$ cat config.mk
export PLATFORM = ihp-sg13g2
export DESIGN_NAME = alu_seq
export DESIGN_NICKNAME = d
export VERILOG_FILES = /design/src/rtl/alu_seq_pkg.sv /design/src/rtl/muldiv_iter.sv /design/src/rtl/alu_seq.sv
export SDC_FILE = /design/constraint.sdc
export NUM_CORES = 1
export LEC_CHECK = 0
export BUFFER_PORTS_ARGS = -buffer_cell sg13g2_buf_4
export CORE_MARGIN = 20
export CORE_UTILIZATION = 50
export DETAILED_ROUTE_END_ITERATION = 6
export GPL_TIMING_DRIVEN = 1
export PLACE_DENSITY = 0.7
export SYNTH_ARGS = -nofsm -noshare
export SYNTH_HDL_FRONTEND = slang
export SYNTH_SLANG_ARGS = --single-unit
export TNS_END_PERCENT = 10
$ cat constraint.sdc
create_clock -name clk -period 4.4 [get_ports clk]
set_clock_uncertainty 0.1 [all_clocks]
set_input_delay 1.1 -clock clk [delete_from_list [all_inputs] [get_ports clk]]
set_output_delay 1.1 -clock clk [all_outputs]
set_load 0.01 [all_outputs]
$ cat src/rtl/alu_seq_pkg.sv
// ============================================================================
// alu_seq_pkg : opcode table and FSM state encoding shared by ALU decode.
// Revision    : 1.0
// ============================================================================
`default_nettype none

package alu_seq_pkg;

  localparam logic [3:0] OP_AND  = 4'b0000;
  localparam logic [3:0] OP_OR   = 4'b0001;
  localparam logic [3:0] OP_ADD  = 4'b0010;
  localparam logic [3:0] OP_SRL  = 4'b0011;
  localparam logic [3:0] OP_SLL  = 4'b0100;
  localparam logic [3:0] OP_SRA  = 4'b0101;
  localparam logic [3:0] OP_SUB  = 4'b0110;
  localparam logic [3:0] OP_SLT  = 4'b0111;
  localparam logic [3:0] OP_XOR  = 4'b1000;
  localparam logic [3:0] OP_NOR  = 4'b1001;
  localparam logic [3:0] OP_SLTU = 4'b1010;
  localparam logic [3:0] OP_MULU = 4'b1100;
  localparam logic [3:0] OP_DIVU = 4'b1101;

  typedef enum logic [1:0] {
    ST_IDLE = 2'd0,
    ST_BUSY = 2'd1,
    ST_DONE = 2'd2
  } state_t;

endpackage

`default_nettype wire

$ cat src/rtl/muldiv_iter.sv
// ============================================================================
// muldiv_iter : one-bit-per-cycle unsigned shift-add multiply / restoring divide.
// Revision    : 1.0
// ============================================================================
`default_nettype none

module muldiv_iter #(
  parameter int WIDTH = 32,
  localparam int SHW = $clog2(WIDTH)
) (
  input  logic             clk,
  input  logic             reset,
  input  logic             i_start,
  input  logic             i_busy,
  input  logic             i_is_div,
  input  logic [WIDTH-1:0] i_a,
  input  logic [WIDTH-1:0] i_b,
  output logic             o_done,
  output logic [WIDTH-1:0] o_hi,
  output logic [WIDTH-1:0] o_lo
);

  localparam logic [SHW-1:0] C_LAST = SHW'(WIDTH - 1);

  logic [SHW-1:0]   r_cnt;
  logic             r_is_div;
  logic [WIDTH-1:0] r_hi;
  logic [WIDTH-1:0] r_lo;
  logic [WIDTH-1:0] r_b;

  logic [WIDTH:0]   w_msum;
  logic [WIDTH:0]   w_shift;
  logic [WIDTH:0]   w_dsub;
  logic [WIDTH-1:0] w_hi_nxt;
  logic [WIDTH-1:0] w_lo_nxt;

  assign w_msum  = {1'b0, r_hi} + (r_lo[0] ? {1'b0, r_b} : '0);
  assign w_shift = {r_hi, r_lo[WIDTH-1]};
  assign w_dsub  = w_shift - {1'b0, r_b};

  always_comb begin
    w_hi_nxt = w_msum[WIDTH:1];
    w_lo_nxt = {w_msum[0], r_lo[WIDTH-1:1]};
    if (r_is_div) begin
      // Borrow out of the WIDTH+1 bit subtract means the divisor did not fit.
      if (!w_dsub[WIDTH]) begin
        w_hi_nxt = w_dsub[WIDTH-1:0];
        w_lo_nxt = {r_lo[WIDTH-2:0], 1'b1};
      end else begin
        w_hi_nxt = w_shift[WIDTH-1:0];
        w_lo_nxt = {r_lo[WIDTH-2:0], 1'b0};
      end
    end
  end

  always_ff @(posedge clk or posedge reset) begin
    if (reset) begin
      r_cnt    <= '0;
      r_is_div <= 1'b0;
      r_hi     <= '0;
      r_lo     <= '0;
      r_b      <= '0;
    end else if (i_start) begin
      r_cnt    <= '0;
      r_is_div <= i_is_div;
      r_hi     <= '0;
      r_lo     <= i_a;
      r_b      <= i_b;
    end else if (i_busy) begin
      r_cnt <= r_cnt + 1'b1;
      r_hi  <= w_hi_nxt;
      r_lo  <= w_lo_nxt;
    end
  end

  // hi/lo present the value after the current step so the final step's
  // result can be captured on the same edge that leaves BUSY.
  assign o_done = i_busy && (r_cnt == C_LAST);
  assign o_hi   = w_hi_nxt;
  assign o_lo   = w_lo_nxt;

endmodule

`default_nettype wire

$ cat src/rtl/alu_seq.sv
// ============================================================================
// alu_seq : registered multicycle ALU with valid/ready handshakes and MULU/DIVU.
// Revision: 1.0
// ============================================================================
`default_nettype none

module alu_seq
  import alu_seq_pkg::*;
#(
  parameter int WIDTH = 32,
  localparam int SHW = $clog2(WIDTH)
) (
  input  logic             clk,
  input  logic             reset,
  input  logic             in_valid,
  output logic             in_ready,
  input  logic [3:0]       op,
  input  logic [WIDTH-1:0] a,
  input  logic [WIDTH-1:0] b,
  input  logic [SHW-1:0]   shamt,
  output logic             out_valid,
  input  logic             out_ready,
  output logic [WIDTH-1:0] result,
  output logic [WIDTH-1:0] result_hi,
  output logic             zero,
  output logic             neg,
  output logic             ovf,
  output logic [1:0]       err
);

  localparam int MSB = WIDTH - 1;

  state_t r_state, w_state_nxt;
  logic   w_accept, w_start, w_long, w_md_done;

  logic [WIDTH-1:0] w_md_hi, w_md_lo;
  logic [WIDTH-1:0] w_sum, w_diff, w_res, w_res_hi;
  logic             w_ovf;
  logic [1:0]       w_err;

  logic [WIDTH-1:0] r_result, r_result_hi;
  logic             r_zero, r_neg, r_ovf;
  logic [1:0]       r_err;

  assign w_sum  = a + b;
  assign w_diff = a - b;
  assign w_long = (op == OP_MULU) || ((op == OP_DIVU) && (b != '0));

  always_comb begin
    w_res    = '0;
    w_res_hi = '0;
    w_ovf    = 1'b0;
    w_err    = 2'b00;
    case (op)
      OP_AND:  w_res = a & b;
      OP_OR:   w_res = a | b;
      OP_ADD: begin
        w_res = w_sum;
        w_ovf = (a[MSB] == b[MSB]) && (w_sum[MSB] != a[MSB]);
      end
      OP_SUB: begin
        w_res = w_diff;
        w_ovf = (a[MSB] != b[MSB]) && (w_diff[MSB] != a[MSB]);
      end
      OP_SLT:  w_res = {{(WIDTH-1){1'b0}}, ($signed(a) < $signed(b))};
      OP_SLTU: w_res = {{(WIDTH-1){1'b0}}, (a < b)};
      OP_SRL:  w_res = b >> shamt;
      OP_SLL:  w_res = b << shamt;
      OP_SRA:  w_res = $signed(b) >>> shamt;
      OP_XOR:  w_res = a ^ b;
      OP_NOR:  w_res = ~(a | b);
      OP_MULU: w_res = '0;
      // Only reached on the single-cycle path, i.e. divide by zero.
      OP_DIVU: begin
        w_res    = '1;
        w_res_hi = a;
        w_err    = 2'b01;
      end
      default: w_err = 2'b10;
    endcase
  end

  always_ff @(posedge clk or posedge reset) begin
    if (reset) r_state <= ST_IDLE;
    else       r_state <= w_state_nxt;
  end

  always_comb begin
    w_state_nxt = r_state;
    w_accept    = 1'b0;
    w_start     = 1'b0;
    case (r_state)
      ST_IDLE: begin
        if (in_valid) begin
          w_accept = 1'b1;
          if (w_long) begin
            w_start     = 1'b1;
            w_state_nxt = ST_BUSY;
          end else begin
            w_state_nxt = ST_DONE;
          end
        end
      end
      ST_BUSY: if (w_md_done) w_state_nxt = ST_DONE;
      ST_DONE: if (out_ready) w_state_nxt = ST_IDLE;
      default: w_state_nxt = ST_IDLE;
    endcase
  end

  muldiv_iter #(.WIDTH(WIDTH)) u_muldiv (
    .clk      (clk),
    .reset    (reset),
    .i_start  (w_start),
    .i_busy   (r_state == ST_BUSY),
    .i_is_div (op == OP_DIVU),
    .i_a      (a),
    .i_b      (b),
    .o_done   (w_md_done),
    .o_hi     (w_md_hi),
    .o_lo     (w_md_lo)
  );

  always_ff @(posedge clk or posedge reset) begin
    if (reset) begin
      r_result    <= '0;
      r_result_hi <= '0;
      r_zero      <= 1'b0;
      r_neg       <= 1'b0;
      r_ovf       <= 1'b0;
      r_err       <= 2'b00;
    end else if (w_accept && !w_long) begin
      r_result    <= w_res;
      r_result_hi <= w_res_hi;
      r_zero      <= (w_res == '0);
      r_neg       <= w_res[MSB];
      r_ovf       <= w_ovf;
      r_err       <= w_err;
    end else if (w_md_done) begin
      r_result    <= w_md_lo;
      r_result_hi <= w_md_hi;
      r_zero      <= (w_md_lo == '0);
      r_neg       <= w_md_lo[MSB];
      r_ovf       <= 1'b0;
      r_err       <= 2'b00;
    end
  end

  assign in_ready  = (r_state == ST_IDLE) && !reset;
  assign out_valid = (r_state == ST_DONE);
  assign result    = r_result;
  assign result_hi = r_result_hi;
  assign zero      = r_zero;
  assign neg       = r_neg;
  assign ovf       = r_ovf;
  assign err       = r_err;

endmodule

`default_nettype wire
==> results.py, run 1 <==
metrics = {
    "detailed_routing": {
        "wirelength_mm": 129,
        "avgViaCountPerCell": 7.62,
        "vias": 27758,
        "post-route-drc-count": 0,
        "detail_route.wl_per_cell_um": 35.5,
        "drtIter0Drc": 3053,
        "ant_nets": 0,
        "first_pass_iters": 5,
    },
    "sta": {
        "tns_ns": 0,
        "max_slew_margin_pct": 75.7,
        "hold_viol": 0,
        "rsz0062_at_grt": "no",
        "finalCriticalPeriod_ns": 4.24,
        "setup_violations": 0,
        "tightest_slew_ns": 0.609,
        "fmax_ghz": 0.236,
        "drv_fanout": 1,
        "fin_crit_sh_pct": 96.4,
        "drv_slew": 0,
    },
    "power_and_ir_drop": {
        "p_leak_uw": 2.52,
        "finalPower_uw": 10300,
        "peakVddDrop_mv": 13.1,
        "power_per_cell_area_nw_per_um2": 226,
    },
    "critical_path": {
        "worstPathRequired_ns": 4.47,
        "r2r-start": "u_muldiv.r_b[5]",
        "endpoint_kind": "register",
        "reg2reg_depth": 16,
        "regToRegEndpoint": "result_hi[21]",
        "critical_path.cell_chain": "buf_4, buf_2, nand2b_1, nor2b_1, nand4_1, a221oi_1, nand3_1, a22oi_1, nand3b_1, a221oi_1, or4_1, and2_1, a21o_1, a221oi_1, and3_1, nand4_1, o21ai_1",
        "critPathMaxStageDelay_ns": 0.41,
        "worstPathArrival_ns": 4.31,
        "crit_top_cell": "a221oi_1",
        "crit_slowest_cell": "a221oi_1",
        "worstSetupPathType": "primary input to register",
        "worstSetupStartpointType": "primary input",
        "cp_max_fo": 8,
        "rrSetupSlack_ns": 0.43,
    },
    "run": {
        "maxCapViolCount": 0,
    },
    "synthesis": {
        "synth-seq-cells": 172,
        "synthDistinctLibCells": 40,
        "synth_ff_type": "dfrbpq_1",
        "synthesis.area_um2": 41800,
        "syn_nets": 3538,
        "avgSynthCellArea_um2": 12.1,
        "yosysWarnings": 1,
        "syn_inst": 3461,
        "yosysSeqAreaShare_pct": 20.2,
    },
    "floorplan": {
        "dieArea_um2": 108000,
        "fp.dieH_um": 329,
        "taps": 0,
        "io_pins": 148,
        "start_util_pct": 51.0,
        "core-area_um2": 81900,
        "row_count": 75,
        "die_w_um": 329,
    },
    "place": {
        "place_hpwl_mm": 108,
        "gp_congestion": 0.640,
        "io_buffers": 147,
    },
    "outcome": {
        "outcome": "finished, violations left",
        "violations": "fanout limit",
    },
    "min_path": {
        "min_from": "err[0]",
        "min_to": "err[0]",
        "hold_class": "register to register",
        "worstHoldPathCells": 2,
    },
    "clocking": {
        "postCtsSetupBuffers": 0,
        "postCtsHoldBufs": 0,
        "cts_resized": 0,
        "cts.clk_slew.worst_paths_ns": 0.02,
        "clk_latency_ns": 0.30,
        "numCtsBuffers": 49,
        "cts_tree": "done",
        "clock_sinks": 172,
        "cts_max_level": 5,
        "cts-root-buf": "buf_16",
        "cts_buffer_depth": 3,
    },
    "cells_and_area": {
        "nets": 3710,
        "n_antenna_cell": 0,
        "final_core_util_pct": 55.3,
        "drive_above_1_share_pct": 6.75,
        "synthToLayoutAreaGrowth_pct": 8.33,
    },
    "global_routing": {
        "track_usage_pct": 15.2,
        "grt_overflow": 0,
        "grt_pass1_wl_mm": 191,
        "antenna_found_initial": 0,
        "grt_pass1_vias": 25631,
        "grt_max_degree": 17,
    },
}
-- per-layer routing --
| layer | up-vias | routed length (µm) | GRT usage (%) |
|---|---|---|---|
| Metal1 | 12641 | - | - |
| Metal2 | 12942 | 57100 | 36.9 |
| Metal3 | 2106 | 54800 | 22.7 |
| Metal4 | 69 | 16900 | 2.71 |
| Metal5 | - | 576 | 0.0348 |
-- power breakdown --
group          internal, µW  total [µW]  switching (µW)
clock network          1620        2250             627
logic                  1900        4730            2830
registers              2880        3280             402
-- how the worst max path moves through the flow --
stage	depth (start not counted)	start	slack (ns)	to
after detailed placement	17	b[18]	-0.03	zero
after global placement	17	b[18]	-0.04	zero
after CTS	17	b[18]	0.29	zero
after floorplan	1	reset	0.07	err[0]
after global routing	17	b[18]	0.07	zero
final	17	b[18]	0.16	zero
-- sequential cells by signal, summed over array words and instances (netlist names) --
signal	count
r_state	2
ovf	1
u_muldiv.r_is_div	1
u_muldiv.r_cnt	5
err	2
u_muldiv.r_lo	32
result_hi	32
u_muldiv.r_b	32
result	32
u_muldiv.r_hi	32
zero	1
-- logic make-up (layout without fill, tap and decap cells) --
kind of cell	count (synthesis)	after routing	synth area share (%)
simple gates	1461	1461	30.3
mux	213	213	11.3
buf+inv	568	750	11.3
flops	172	172	20.2
compound gates	914	914	22.2
xor+xnor	133	133	4.62
-- through the flow --
step / hold WS [ns] / setup slack (ns) / std cells / area, µm²
detailed placement: 0.187 / -0.0326 / 3582 / 43000
floorplan: 0.174 / 0.0689 / 3461 / 41800
global route: 0.208 / 0.0653 / 3643 / 45300
CTS: 0.197 / 0.295 / 3643 / 45300
finish: 0.195 / 0.161 / 3643 / 45300
global placement: 0.185 / -0.0431 / 3582 / 43000
-- critical path, delay by kind of cell --
kind,cells,cell delay [ns]
simple gates,9,1.65
buf+inv,2,0.24
compound gates,6,1.32
-- cell usage after synthesis (21+ instances only) --
cell type,instances,share of area (%)
nand3b_1,21,0.64
a22oi_1,164,4.3
mux4_1,44,4.0
or2_1,52,1.1
mux2_1,169,7.3
or3_1,22,0.67
nor3_1,101,2.2
xor2_1,38,1.3
nand2_1,435,7.6
buf_4,41,1.4
a21oi_1,217,4.7
and3_1,22,0.67
nand2b_1,94,2.0
inv_1,108,1.4
nor2_1,271,4.7
buf_1,297,5.2
nand4_1,57,1.5
dfrbpq_1,172,20
a221oi_1,87,3.0
and2_1,62,1.3
buf_2,98,2.1
a21o_1,59,1.8
xnor2_1,95,3.3
nor4_1,44,1.1
nand3_1,165,3.6
o21ai_1,383,8.3
nor2b_1,70,1.5
-- final cells by class --
type | count | area, µm²
Clock inverter | 12 | 65.3
Timing Repair Buffer | 575 | 5300
Sequential cell | 172 | 8430
Multi-Input combinational cell | 2721 | 28600
Fill cell | 4759 | 36600
Clock buffer | 49 | 2220
Inverter | 114 | 635
-- placed cells by master (no fill, tap or decap), drive strengths merged, types with 95 or more instances in the layout --
master / count
a21oi: 221
a22oi: 164
buf: 624
dfrbpq: 172
inv: 126
mux2: 169
nand2: 437
nand2b: 95
nand3: 165
nor2: 272
nor3: 108
o21ai: 383
xnor2: 95
Note: power is estimated with default switching activity, not from simulation.
==> run 2: changes to the inputs <==
==> constraint.sdc (replaced) <==
create_clock -name clk -period 4.4 [get_ports clk]
set_clock_uncertainty 0.1 [all_clocks]
set_input_delay 0.22 -clock clk [delete_from_list [all_inputs] [get_ports clk]]
set_output_delay 0.22 -clock clk [all_outputs]
set_load 0.01 [all_outputs]
==> run 2 against run 1 <==
Against the previous run:
- the run still ends with fanout limit unresolved
- register-to-register slack gained 0.39 ns
- hold slack lost 0.15 ns
- critical path type unchanged
- count of clock-buffer cells in the layout is the same
- die area is the same
- sequential power is essentially flat
- non-clock buffer count shrank 32
- power grew 0.25%
- routed wire length shrank 0.23%
==> results.py, run 2 (synthesis gave the netlist of run 1 again) <==
metrics = {
    "clocking": {
        "cts_resized": 0,
        "postCtsSetupBuffers": 0,
        "postCtsHoldBufs": 1,
        "cts_max_level": 5,
        "clk_latency_ns": 0.30,
        "numCtsBuffers": 49,
        "cts.clk_slew.worst_paths_ns": 0.02,
        "cts_buffer_depth": 3,
        "cts_tree": "done",
        "clock_sinks": 172,
        "cts-root-buf": "buf_16",
    },
    "cells_and_area": {
        "layout_commonest_cell": "nand2_1",
        "postLayoutCellArea_um2": 45000,
        "drive_above_1_share_pct": 6.37,
        "n_antenna_cell": 0,
        "nets": 3678,
        "synthToLayoutAreaGrowth_pct": 7.68,
        "final_core_util_pct": 55.0,
        "final_cell_mix": "nand2_1, buf_1, o21ai_1",
    },
    "global_routing": {
        "grt_overflow": 0,
        "track_usage_pct": 15.1,
        "grt_max_degree": 17,
        "busiest_layer": "Metal2",
        "grtUsagemetal2_pct": 36.7,
        "use_metal3_pct": 22.7,
        "use_metal4_pct": 2.74,
        "grt_pass1_wl_mm": 190,
        "grt_pass1_vias": 25627,
        "antenna_found_initial": 0,
    },
    "detailed_routing": {
        "first_pass_iters": 5,
        "dr_wl_metal3_mm": 54.6,
        "detail_route.wl_per_cell_um": 35.8,
        "wl_metal2_mm": 57.1,
        "route.metal4.wl_mm": 17.0,
        "wirelength_mm": 129,
        "vias": 27781,
        "ant_nets": 0,
        "drtIter0Drc": 2827,
        "avgViaCountPerCell": 7.69,
        "post-route-drc-count": 0,
    },
    "sta": {
        "setup_violations": 0,
        "fmax_ghz": 0.271,
        "finalCriticalPeriod_ns": 3.69,
        "tightest_slew_ns": 0.569,
        "fin_crit_sh_pct": 83.9,
        "rsz0062_at_grt": "no",
        "tns_ns": 0,
        "drv_fanout": 1,
        "max_slew_margin_pct": 77.3,
        "hold_viol": 0,
        "drv_slew": 0,
    },
    "place": {
        "gp_congestion": 0.620,
        "dpl_cell_area_um2": 42700,
        "io_buffers": 147,
        "place_hpwl_mm": 107,
    },
    "outcome": {
        "outcome": "finished, violations left",
        "violations": "fanout limit",
    },
    "floorplan": {
        "taps": 0,
        "start_util_pct": 51.0,
        "core-area_um2": 81900,
        "row_count": 75,
        "io_pins": 148,
        "fp.dieH_um": 329,
        "die_w_um": 329,
        "dieArea_um2": 108000,
    },
    "power_and_ir_drop": {
        "peakVddDrop_mv": 10.1,
        "p_leak_uw": 2.55,
        "power_per_cell_area_nw_per_um2": 228,
    },
    "critical_path": {
        "worstPathRequired_ns": 4.46,
        "worstPathArrival_ns": 3.76,
        "cp_max_fo": 7,
        "endpoint_kind": "register",
        "worstSetupStartpointType": "primary input",
        "worstSetupPathType": "primary input to register",
    },
    "min_path": {
        "hold_class": "primary input to register",
    },
    "run": {
        "maxCapViolCount": 0,
    },
}
run 2: cell types whose count changed in the layout (fill, tap and decap cells not counted), sizes merged:
cell / delta
buf: -34
dlygate4sd3: +2
run 2: final cells by class:
type | instances | area (µm²)
multi-input cells | 2721 | 28600
inverters | 114 | 635
fillers | 4743 | 36900
clock inverters | 12 | 65.3
flip-flops and latches | 172 | 8430
repair buffers | 543 | 5030
clock buffers | 49 | 2220
run 2: through the flow:
| step | power [µW] | hold slack [ns] | cells | worst slack (ns) |
|---|---|---|---|---|
| floorplan | 6770 | 0.174 | 3461 | 0.949 |
| global placement | 7770 | 0.173 | 3548 | 0.778 |
| detailed placement | 7890 | 0.180 | 3548 | 0.723 |
| CTS | 10200 | 0.00693 | 3610 | 0.800 |
| global route | 10800 | 0.0142 | 3611 | 0.518 |
| finish | 10300 | 0.0469 | 3611 | 0.707 |
run 2: path summary, 6_finish.rpt:
kind                                  start                to  slack, ns  cells past startpoint
max                                   a[14]              zero       0.71                     19
min                                    a[7]      result_hi[7]       0.05                      3
max reg2reg                u_muldiv.r_hi[5]     result_hi[29]       0.82                     15
min reg2reg                 u_muldiv.r_b[8]   u_muldiv.r_b[8]       0.19                      2
max in group asynchronous             reset  u_muldiv.r_lo[6]       2.76                      7
min in group asynchronous             reset     result_hi[29]       0.15                      2
run 2: critical path: stages:
cell and delay [ns]:
dlygate4sd3_1 0.36, buf_4 0.11, buf_1 0.17, inv_1 0.08, o21ai_1 0.10, nand3_1 0.14
a221oi_1 0.45, nand3_1 0.17, a22oi_1 0.23, nand3b_1 0.22, buf_1 0.15, a221oi_1 0.11
or4_1 0.32, o21ai_1 0.09, nand2_2 0.12, a221oi_1 0.29, and3_1 0.18, nand4_1 0.12
o21ai_1 0.11
run 2: per-layer routing:
metal   vias up  part of all wire (%)
Metal1    12590                     -
Metal3     2098                    42
Metal2    13010                    44
Metal4       83                    13
Metal5        -                  0.39
run 2: where the power goes:
part	switching [µW]	internal, µW
Sequential	413	2880
Clock	632	1620
Combinational	2850	1890
==> run 3: changes to the inputs <==
- ABC_AREA: unset -> 1
- PLACE_DENSITY: 0.7 -> 0.68
- clock period: 4.4 -> 3.8 ns (I/O delays scaled with it)
==> run 3 against run 2 <==
Against the previous run:
- the flow still finishes with violations (fanout limit)
- sequential share of layout area increased by 2.8 points
- cell area decreased by 13%
- worst setup slack got worse by 0.57 ns
- clock power decreased by 16%
- flip-flop and latch count unchanged
- area after synthesis decreased by 15%
- die area decreased by 13%
- non-clock buffer count decreased by 4
- sequential power increased by 17%
- critical path depth increased by 20
- via count decreased by 16%
- largest power group unchanged
==> results.py, run 3 <==
metrics = {
    "clocking": {
        "cts_buffer_depth": 3,
        "cts-root-buf": "buf_8",
        "clock_sinks": 172,
        "cts_tree": "done",
        "cts.clk_slew.worst_paths_ns": 0.03,
        "cts_max_level": 5,
        "clk_latency_ns": 0.38,
        "numCtsBuffers": 49,
    },
    "detailed_routing": {
        "vias": 23435,
        "ant_nets": 0,
        "avgViaCountPerCell": 6.66,
        "detail_route.wl_per_cell_um": 29.7,
        "post-route-drc-count": 0,
        "drtIter0Drc": 1933,
        "first_pass_iters": 5,
        "wirelength_mm": 104,
    },
    "critical_path": {
        "cp_num_buf_inv": 32,
        "worstSetupPathType": "register to register",
        "endpoint_kind": "register",
        "worstPathArrival_ns": 3.82,
        "cp_max_fo": 4,
        "crit_top_cell": "buf_1",
        "rrSetupSlack_ns": 0.13,
        "worstSetupStartpointType": "register",
        "crit_slowest_cell": "dfrbpq_2",
        "reg2reg_depth": 39,
        "critPathMaxStageDelay_ns": 0.20,
        "r2r-start": "u_muldiv.r_hi[0]",
        "regToRegEndpoint": "zero",
        "cp_top_family": "buffers and inverters",
        "worstPathRequired_ns": 3.95,
    },
    "synthesis": {
        "yosysWarnings": 1,
        "synth_top_cell_by_area": "dfrbpq_1",
        "synthMostInstantiatedCell": "nand2_1",
        "synth_commonest_cells": "nand2_1, inv_1, nor2_1, o21ai_1, a21oi_1",
        "synthDominantCellAreaShare_pct": 23.8,
        "synthesis.area_um2": 35500,
        "syn_inst": 3163,
        "synth_ff_type": "dfrbpq_1",
        "synth_area_leaders": "dfrbpq_1, nand2_1, o21ai_1",
        "synth-seq-cells": 172,
        "synthDistinctLibCells": 40,
        "syn_nets": 3240,
        "yosysSeqAreaShare_pct": 23.8,
        "avgSynthCellArea_um2": 11.2,
    },
    "place": {
        "io_buffers": 147,
        "dpl_cell_area_um2": 36200,
        "gp_congestion": 0.576,
        "post-place-ws_ns": -0.0451,
        "place_hpwl_mm": 86.3,
    },
    "global_routing": {
        "antenna_found_initial": 0,
        "grt_overflow": 0,
        "grt_max_degree": 17,
        "grt_pass1_vias": 21897,
        "grt_pass1_wl_mm": 154,
        "track_usage_pct": 14.0,
    },
    "sta": {
        "setup_ws_ns": 0.133,
        "whs_ns": 0.0110,
        "finalCriticalPeriod_ns": 3.67,
        "setup_violations": 0,
        "drv_fanout": 1,
        "rsz0062_at_grt": "yes",
        "tightest_slew_ns": 0.574,
        "drv_slew": 0,
        "fin_crit_sh_pct": 96.5,
        "max_slew_margin_pct": 77.1,
        "hold_viol": 0,
        "fmax_ghz": 0.273,
    },
    "cells_and_area": {
        "final_cell_mix": "nand2_1, inv_1, buf_1",
        "final_core_util_pct": 56.6,
        "drive_above_1_share_pct": 11.8,
        "nets": 3584,
        "layout_commonest_cell": "nand2_1",
        "postLayoutCellArea_um2": 39200,
        "n_antenna_cell": 0,
        "synthToLayoutAreaGrowth_pct": 10.7,
    },
    "outcome": {
        "violations": "fanout limit",
        "outcome": "finished, violations left",
    },
    "floorplan": {
        "core-area_um2": 69400,
        "taps": 0,
        "row_count": 69,
        "start_util_pct": 51.1,
        "io_pins": 148,
        "dieArea_um2": 93800,
        "fp.dieH_um": 306,
        "die_w_um": 306,
    },
    "power_and_ir_drop": {
        "peakVddDrop_mv": 8.22,
        "power_per_cell_area_nw_per_um2": 257,
        "p_leak_uw": 2.07,
    },
    "min_path": {
        "hold_class": "primary input to asynchronous set/reset pin",
    },
    "run": {
        "maxCapViolCount": 0,
    },
}
## run 3: changes by cell type in the layout (fill, tap and decap cells not counted), sizes merged, moves of 64 or more
cell / previous run / this run
a21oi: 221 / 314
a221oi: 87 / 23
inv: 126 / 404
mux2: 169 / 34
nand2: 437 / 683
o21ai: 383 / 310
## run 3: per-layer routing
metal	vias up	GRT usage [%]	routed length, µm
Metal5	-	0.0948	395
Metal4	43	1.53	9930
Metal3	1372	21.8	44900
Metal2	10816	34.0	49200
Metal1	11204	-	-
## run 3: how the worst max path moves through the flow
| stage | start | end | slack, ns | cells past startpoint |
|---|---|---|---|---|
| CTS | b[12] | zero | 0.09 | 31 |
| finish | u_muldiv.r_hi[0] | zero | 0.13 | 39 |
| global route | u_muldiv.r_hi[0] | result_hi[30] | -0.07 | 39 |
| detailed placement | b[10] | zero | -0.05 | 31 |
| global placement | b[10] | zero | -0.02 | 31 |
| floorplan | reset | err[0] | 0.38 | 1 |
## run 3: stage by stage
stage | total power [µW] | instances | TNS (ns)
6_report | 10100 | 3517 | 0
5_1_grt | 10600 | 3517 | -0.444
4_1_cts | 9940 | 3458 | 0
3_5_place_dp | 8000 | 3340 | -0.0451
3_3_place_gp | 7900 | 3340 | -0.0207
2_1_floorplan | 6850 | 3163 | 0
## run 3: repair_timing
action,CTS,global route
resized for setup,0,32
setup buffers,0,59
hold endpoints to repair,77,0
hold buffers,57,0
setup endpoints to repair,0,57
## run 3: report_power, final
| part | switching [µW] | internal (µW) |
|---|---|---|
| Sequential | 356 | 3490 |
| Combinational | 2670 | 1660 |
| Clock | 642 | 1260 |
| Total | 3670 | 6410 |
## run 3: kinds of logic after synthesis
kind of cell / Yosys count / synth area share (%)
xor+xnor: 55 / 2.25
mux: 34 / 1.74
compound gates: 776 / 21.0
buf+inv: 638 / 16.4
simple gates: 1488 / 34.8
flops: 172 / 23.8
## run 3: area by class of cell
cell class,count,area (µm²)
Fill cell,4180,30100
Multi-Input combinational cell,2353,21300
Sequential cell,172,8430
Timing Repair Buffer,539,5660
Inverter,392,2260
Clock buffer,49,1500
Clock inverter,12,65.3
